File: src/rtl/unit_dispatch_controller_if.sv
// Handshake bundle between the main sequencer, the execution units, the bus and the
// dispatch controller. The slave modport is the controller's view; master is the environment.
interface unit_dispatch_controller_if #(
    parameter int unsigned NUM_UNITS = 4,
    parameter int unsigned UW        = $clog2(NUM_UNITS)
) ();
    logic                 start;
    logic [UW-1:0]        unitSelect;
    logic                 memRead;
    logic                 memWrite;
    logic [NUM_UNITS-1:0] unitStart;
    logic [NUM_UNITS-1:0] unitDone;
    logic                 memRequest;
    logic                 waitRequest;
    logic                 readValid;
    logic                 busy;
    logic                 enable;
    logic                 timeoutException;
    logic [1:0]           faultCode;
    logic                 clearFault;

    modport slave (
        input  start, unitSelect, memRead, memWrite, unitDone, waitRequest, readValid,
        input  clearFault,
        output unitStart, memRequest, busy, enable, timeoutException, faultCode
    );

    modport master (
        output start, unitSelect, memRead, memWrite, unitDone, waitRequest, readValid,
        output clearFault,
        input  unitStart, memRequest, busy, enable, timeoutException, faultCode
    );
endinterface

File: src/rtl/unit_dispatch_controller.sv
// Dispatches one operation to a multi-cycle execution unit, optionally follows it with a
// bus read or write, and reports completion or a per-phase timeout fault. Moore outputs.
module unit_dispatch_controller #(
    parameter int unsigned NUM_UNITS      = 4,
    parameter int unsigned TIMEOUT_CYCLES = 255
) (
    input  logic                         clk,
    input  logic                         reset,
    unit_dispatch_controller_if.slave    io_bus
);
    localparam int unsigned UW = $clog2(NUM_UNITS);
    localparam int unsigned CW = $clog2(TIMEOUT_CYCLES + 1);

    typedef enum logic [2:0] {
        StIdle, StIssue, StUnitWait, StMemReq, StMemData, StComplete, StFault
    } state_e;

    state_e          r_state_q, w_state_d;
    logic [UW-1:0]   r_sel_q, w_sel_d;
    logic            r_rd_q, w_rd_d;
    logic            r_wr_q, w_wr_d;
    logic [1:0]      r_code_q, w_code_d;
    logic [CW-1:0]   r_cnt_q, w_cnt_d;

    logic [NUM_UNITS-1:0] w_onehot;
    logic                 w_done_sel;
    logic                 w_expire;
    logic                 w_entering;
    logic                 w_next_counts;

    assign w_onehot   = {{(NUM_UNITS-1){1'b0}}, 1'b1} << r_sel_q;
    // Only the selected unit's strobe matters; others are masked off.
    assign w_done_sel = |(io_bus.unitDone & w_onehot);
    assign w_expire   = (r_cnt_q == CW'(TIMEOUT_CYCLES - 1));

    // State, operation latches, fault code and timeout counter.
    always_ff @(posedge clk or negedge reset) begin
        if (!reset) begin
            r_state_q <= StIdle;
            r_sel_q   <= '0;
            r_rd_q    <= 1'b0;
            r_wr_q    <= 1'b0;
            r_code_q  <= 2'b00;
            r_cnt_q   <= '0;
        end else begin
            r_state_q <= w_state_d;
            r_sel_q   <= w_sel_d;
            r_rd_q    <= w_rd_d;
            r_wr_q    <= w_wr_d;
            r_code_q  <= w_code_d;
            r_cnt_q   <= w_cnt_d;
        end
    end

    // Next-state sequencing; an event in the final allowed cycle beats the timeout.
    always_comb begin
        w_state_d = r_state_q;
        w_sel_d   = r_sel_q;
        w_rd_d    = r_rd_q;
        w_wr_d    = r_wr_q;
        w_code_d  = r_code_q;
        unique case (r_state_q)
            StIdle: begin
                if (io_bus.start) begin
                    w_sel_d   = io_bus.unitSelect;
                    w_rd_d    = io_bus.memRead;
                    w_wr_d    = io_bus.memWrite;
                    w_state_d = StIssue;
                end
            end
            StIssue, StUnitWait: begin
                if (w_done_sel) begin
                    w_state_d = (r_rd_q || r_wr_q) ? StMemReq : StComplete;
                end else if (w_expire) begin
                    w_state_d = StFault;
                    w_code_d  = 2'b01;
                end else begin
                    w_state_d = StUnitWait;
                end
            end
            StMemReq: begin
                if (!io_bus.waitRequest) begin
                    // Read takes priority when both read and write were requested.
                    w_state_d = r_rd_q ? StMemData : StComplete;
                end else if (w_expire) begin
                    w_state_d = StFault;
                    w_code_d  = 2'b10;
                end
            end
            StMemData: begin
                if (io_bus.readValid) begin
                    w_state_d = StComplete;
                end else if (w_expire) begin
                    w_state_d = StFault;
                    w_code_d  = 2'b11;
                end
            end
            StComplete: begin
                w_state_d = StIdle;
            end
            StFault: begin
                if (io_bus.clearFault) begin
                    w_state_d = StIdle;
                    w_code_d  = 2'b00;
                end
            end
            default: begin
                w_state_d = StIdle;
                w_code_d  = 2'b00;
            end
        endcase
    end

    // Counter restarts on entry to each timed phase and runs while a phase is pending.
    always_comb begin
        w_entering    = (w_state_d != r_state_q) &&
                        (w_state_d == StIssue || w_state_d == StMemReq ||
                         w_state_d == StMemData);
        w_next_counts = (w_state_d == StIssue || w_state_d == StUnitWait ||
                         w_state_d == StMemReq || w_state_d == StMemData);
        w_cnt_d       = '0;
        if (w_entering) begin
            w_cnt_d = '0;
        end else if (w_next_counts) begin
            w_cnt_d = r_cnt_q + 1'b1;
        end
    end

    // Outputs decoded purely from registered state and latches.
    always_comb begin
        io_bus.unitStart        = (r_state_q == StIssue) ? w_onehot : '0;
        io_bus.memRequest       = (r_state_q == StMemReq);
        io_bus.busy             = (r_state_q != StIdle);
        io_bus.enable           = (r_state_q == StComplete);
        io_bus.timeoutException = (r_state_q == StFault);
        io_bus.faultCode        = (r_state_q == StFault) ? r_code_q : 2'b00;
    end
endmodule

File: src/flat_wrapper.sv
// flat-port wrapper written by rule: the top's interface ports become plain ports
module unit_dispatch_controller_flat 
#(
    parameter int unsigned NUM_UNITS      = 4,
    parameter int unsigned TIMEOUT_CYCLES = 255
)
  (clk, reset, io_bus_start, io_bus_unitSelect, io_bus_memRead, io_bus_memWrite, io_bus_unitDone, io_bus_waitRequest, io_bus_readValid, io_bus_clearFault, io_bus_unitStart, io_bus_memRequest, io_bus_busy, io_bus_enable, io_bus_timeoutException, io_bus_faultCode);
  unit_dispatch_controller_if #(.NUM_UNITS(NUM_UNITS)) io_bus_i ();
  input  logic clk;
  input  logic reset;
  input wire logic [$bits(io_bus_i.start)-1:0] io_bus_start;
  input wire logic [$bits(io_bus_i.unitSelect)-1:0] io_bus_unitSelect;
  input wire logic [$bits(io_bus_i.memRead)-1:0] io_bus_memRead;
  input wire logic [$bits(io_bus_i.memWrite)-1:0] io_bus_memWrite;
  input wire logic [$bits(io_bus_i.unitDone)-1:0] io_bus_unitDone;
  input wire logic [$bits(io_bus_i.waitRequest)-1:0] io_bus_waitRequest;
  input wire logic [$bits(io_bus_i.readValid)-1:0] io_bus_readValid;
  input wire logic [$bits(io_bus_i.clearFault)-1:0] io_bus_clearFault;
  output wire logic [$bits(io_bus_i.unitStart)-1:0] io_bus_unitStart;
  output wire logic [$bits(io_bus_i.memRequest)-1:0] io_bus_memRequest;
  output wire logic [$bits(io_bus_i.busy)-1:0] io_bus_busy;
  output wire logic [$bits(io_bus_i.enable)-1:0] io_bus_enable;
  output wire logic [$bits(io_bus_i.timeoutException)-1:0] io_bus_timeoutException;
  output wire logic [$bits(io_bus_i.faultCode)-1:0] io_bus_faultCode;
  assign io_bus_i.start = io_bus_start;
  assign io_bus_i.unitSelect = io_bus_unitSelect;
  assign io_bus_i.memRead = io_bus_memRead;
  assign io_bus_i.memWrite = io_bus_memWrite;
  assign io_bus_i.unitDone = io_bus_unitDone;
  assign io_bus_i.waitRequest = io_bus_waitRequest;
  assign io_bus_i.readValid = io_bus_readValid;
  assign io_bus_i.clearFault = io_bus_clearFault;
  assign io_bus_unitStart = io_bus_i.unitStart;
  assign io_bus_memRequest = io_bus_i.memRequest;
  assign io_bus_busy = io_bus_i.busy;
  assign io_bus_enable = io_bus_i.enable;
  assign io_bus_timeoutException = io_bus_i.timeoutException;
  assign io_bus_faultCode = io_bus_i.faultCode;
  unit_dispatch_controller #(.NUM_UNITS(NUM_UNITS), .TIMEOUT_CYCLES(TIMEOUT_CYCLES)) u_core (.clk(clk), .reset(reset), .io_bus(io_bus_i));
endmodule
File: config.mk
export PLATFORM = ihp-sg13g2
export DESIGN_NAME = unit_dispatch_controller_flat
export DESIGN_NICKNAME = d
export VERILOG_FILES = /design/src/rtl/unit_dispatch_controller_if.sv /design/src/rtl/unit_dispatch_controller.sv /design/src/flat_wrapper.sv
export SDC_FILE = /design/constraint.sdc
export NUM_CORES = 1
export LEC_CHECK = 0
export BUFFER_PORTS_ARGS = -buffer_cell sg13g2_buf_4
export CAP_MARGIN = 30
export CORE_AREA = 30 30 93 96
export DETAILED_ROUTE_END_ITERATION = 8
export DIE_AREA = 0 0 123 126
export HOLD_SLACK_MARGIN = 0.12
export PLACE_DENSITY = 0.85
export REMOVE_ABC_BUFFERS = 1
export SYNTH_ARGS = -nofsm -noshare
export SYNTH_HDL_FRONTEND = slang
export SYNTH_SLANG_ARGS = --single-unit
File: constraint.sdc
create_clock -name clk -period 1.3 [get_ports clk]
set_input_delay 0.065 -clock clk [delete_from_list [all_inputs] [get_ports clk]]
set_output_delay 0.065 -clock clk [all_outputs]
set_load 0.005 [all_outputs]
==> PnR_summary.wiki <==
{| class="wikitable"
! Metric !! Value
|-
| Slew at the pin closest to its max-slew limit || 0.2471 ns
|-
| Hold wc startpoint || io_bus_waitRequest
|-
| CP top delay family || simple AND/OR/NAND/NOR gates
|-
| Average wire length per cell after detail routing || 26.05 um
|-
| Worst-Skew Late Latency || 0.20 ns
|-
| Via count of the first global-routing pass || 1,063
|-
| Die X-Extent || 123 um
|-
| 1st-pass router iterations || 4
|-
| Final Net Count || 187
|-
| Total GRT Usage || 4.072%
|-
| Endpoint of the lowest-slack register-to-register path || u_core.r_cnt_q[1]
|-
| Register area share after synthesis || 42.54%
|-
| Peak fanout along the critical path || 8
|-
| Highest Clock Rate || 0.7977 GHz
|-
| Post-detailed-route DRC marker count || 0
|-
| Worst R2R Start || u_core.r_cnt_q[5]
|-
| Total power || 2230 uW
|-
| Worst path bufs/invs || 2
|-
| Slew HR || 90.14%
|-
| Leakage power figure || 0.1080 uW
|-
| Share of the synthesized area in the top cell type || 42.54%
|-
| Category of the worst setup path launch point || flip-flop
|-
| Arrival time of data at the critical path endpoint || 1.33 ns
|-
| Detailed placer's ending HPWL || 3467 um
|-
| Total vias in the final route || 1,039
|-
| Num rows || 17
|-
| Cell depth of the worst hold path || 4
|-
| Final number of hold-violating endpoints || 0
|-
| CTS clock-pin slew for the worst setup and hold paths || 0.07 ns
|-
| Period Utilization, post-route || 96.43%
|-
| Wire length of the first global-routing pass || 6969 um
|-
| Final weighted congestion of routability-driven global placement || 0.5222
|-
| Final wirelength || 4533 um
|-
| Maximum cell stage delay along the critical path || 0.24 ns
|-
| Power per standard cell area || 868.1 nW/um^2
|-
| Number of storage elements in the synthesis netlist || 17
|-
| Number of top-level design ports || 24
|-
| Run status || finished clean
|-
| Final Worst Setup Slack || 0.04647 ns
|-
| Worst-path cell chain || nand4_1 -> or4_1 -> buf_1 -> o21ai_1 -> and2_1 -> buf_2 -> nor4_1
|-
| Share of cells above drive strength 1 || 21.26%
|-
| IO Port Bufs || 23
|-
| Finished Core Util || 64.07%
|-
| Syn Area/Cell || 15.79 um^2
|-
| Number of buffers inserted during clock tree synthesis || 5
|-
| Count of warnings emitted by yosys || 1
|-
| Minimum period implied by the final worst setup slack || 1.254 ns
|-
| Maximum VDD drop || 8.726 mV
|-
| Final Slew Violations || 0
|-
| Clock tree from TritonCTS || built
|-
| Maximum number of pins on one net before global-route repair || 9
|-
| Count of cell types in the netlist || 28
|-
| Register-to-register setup slack || 0.05 ns
|-
| DP Worst Slack || -0.06275 ns
|-
| Slowest stage cell on the critical path || or4_1
|-
| Height of the die || 126 um
|-
| Data required time at the worst endpoint || 1.37 ns
|-
| Capture endpoint of the worst hold path || u_core.r_state_q[2]
|-
| Type of the worst setup path || reg2reg
|-
| Initial antenna violation count || 0
|-
| CTS H-Tree Depth || 2
|-
| Number of DRC markers in iteration 0 || 59
|-
| Starting density of the core || 48.82%
|-
| Gate count of the mapped netlist || 124
|-
| Via density || 5.971
|-
| Total number of clock tree sinks || 17
|-
| Number of cells on the worst reg-to-reg path || 7
|-
| Die footprint || 15,500 um^2
|-
| Max-fanout violation count || 0
|-
| Antenna Cells || 0
|-
| Global route overflow || 0
|-
| Core Footprint || 4010 um^2
|-
| Synthesized area || 1958 um^2
|-
| Path class of the lowest-slack min-delay path || in2reg
|-
| Final setup vio count || 0
|-
| Growth of design area from synthesis to finish || 31.23%
|-
| Number of tap cells inserted || 0
|-
| Number of maximum-capacitance violations || 0
|-
| Remaining number of nets flagged by the antenna check after routing || 0
|-
| Critical Path Sink Type || flip-flop
|-
| Top cell type by total area after synthesis || dfrbpq_1
|-
| Post-Route Skew || 0.01122 ns
|-
| Area contributors post-synth || dfrbpq_1, mux2_1, nor4_1
|-
| Cell at the root of the clock tree || buf_2
|-
| Clock Tree Buf Depth || 2
|}
[layer usage]
metal / wire length (um) / global-route usage [%] / share of wire (%)
Metal3: 1880 / 6.416 / 41
Metal5: 0 / 0 / 0
Metal4: 129 / 0 / 2.8
Metal2: 2524 / 10.37 / 56
[synth_stat cells, drive strengths merged]
cell and count:
o21ai 5, and3 1, a21o 3, a21oi 6, nand2b 3, buf 7
or4 1, and2 10, or3 1, nor2 8, xor2 4, xnor2 3
a22oi 2, nand2 12, inv 6, dfrbpq 17, nor4 9, mux4 1
nand3 5, nand4 2, mux2 7, a221oi 2, nor2b 6, nor3 3
[worst max-delay path by stage]
stage / startpoint / slack (ns) / to / cells after the start
floorplan: u_core.r_cnt_q[2] / 0.02 / u_core.r_cnt_q[1] / 5
global placement: u_core.r_cnt_q[4] / 0.008 / u_core.r_cnt_q[3] / 5
detailed placement: u_core.r_cnt_q[4] / -0.06 / u_core.r_cnt_q[2] / 5
CTS: u_core.r_cnt_q[4] / 0.04 / u_core.r_cnt_q[2] / 6
global route: u_core.r_cnt_q[3] / -0.02 / u_core.r_code_q[0] / 6
finish: u_core.r_cnt_q[5] / 0.05 / u_core.r_cnt_q[1] / 7
[where the power goes]
part / switching [uW] / internal [uW]
registers: 96.7 / 935
logic: 481 / 505
clock network: 128 / 83.5
total: 706 / 1520
[final cells by class]
type,instances,area [um^2]
clock buffer,5,45.36
clock inverter,3,16.33
fill,204,1441
inverter,6,32.66
multi-input combinational,94,1032
sequential,17,836.4
timing repair buffer,49,606.0
[stage by stage]
stage                     std cells  hold WS (ns)  TNS (ns)  cell area (um^2)
final                           174        0.1395         0              2569
after global routing            174        0.1363  -0.02778              2569
after CTS                       170        0.1248         0              2500
after detailed placement        153        0.2608   -0.4237              2308
after global placement          153        0.2591         0              2308
after floorplan                 117        0.1620         0              1878
[registers in the layout (all words and copies together), names as in the netlist]
name,cells
u_core.r_cnt_q,8
u_core.r_code_q,2
u_core.r_rd_q,1
u_core.r_sel_q,2
u_core.r_state_q,3
u_core.r_wr_q,1
[worst register-to-register path, stage by stage (launching register included)]
cell	delay, ns
dfrbpq_1	0.20
nand4_1	0.17
or4_1	0.24
buf_1	0.12
o21ai_1	0.10
and2_1	0.11
buf_2	0.12
nor4_1	0.07
[kinds of logic (layout without fill, tap and decap cells)]
| family | Yosys count | in the layout | share of synthesized area (%) |
|---|---|---|---|
| AO/OA/AOI/OAI | 18 | 18 | 9.635 |
| AND/OR/NAND/NOR | 61 | 61 | 28.45 |
| multiplexers | 8 | 8 | 8.434 |
| XOR/XNOR | 7 | 7 | 5.190 |
| flip-flops | 17 | 17 | 42.54 |
| buffers and inverters | 13 | 63 | 5.746 |
[repair_timing]
item	4_1_cts	5_1_grt
pin swaps	1	3
setup endpoints to repair	8	10
setup buffers	2	4
hold buffers	7	0
endpoints found under the hold margin	10	0
resized for setup	0	5
cloned	0	0
[cells in the final DEF, fill, tap and decap left out, drive strengths merged]
master and instances:
xor2 4, nand3 5, dfrbpq 17, a22oi 2, and3 1, nor2b 6
xnor2 3, nor3 3, mux2 7, o21ai 5, a21o 3, nor2 8
and2 10, a21oi 6, or3 1, nand4 2, buf 47, a221oi 2
or4 1, mux4 1, inv 9, nand2 12, nand2b 3, nor4 9
dlygate4sd3 7
(Power assumes the default switching activity.)
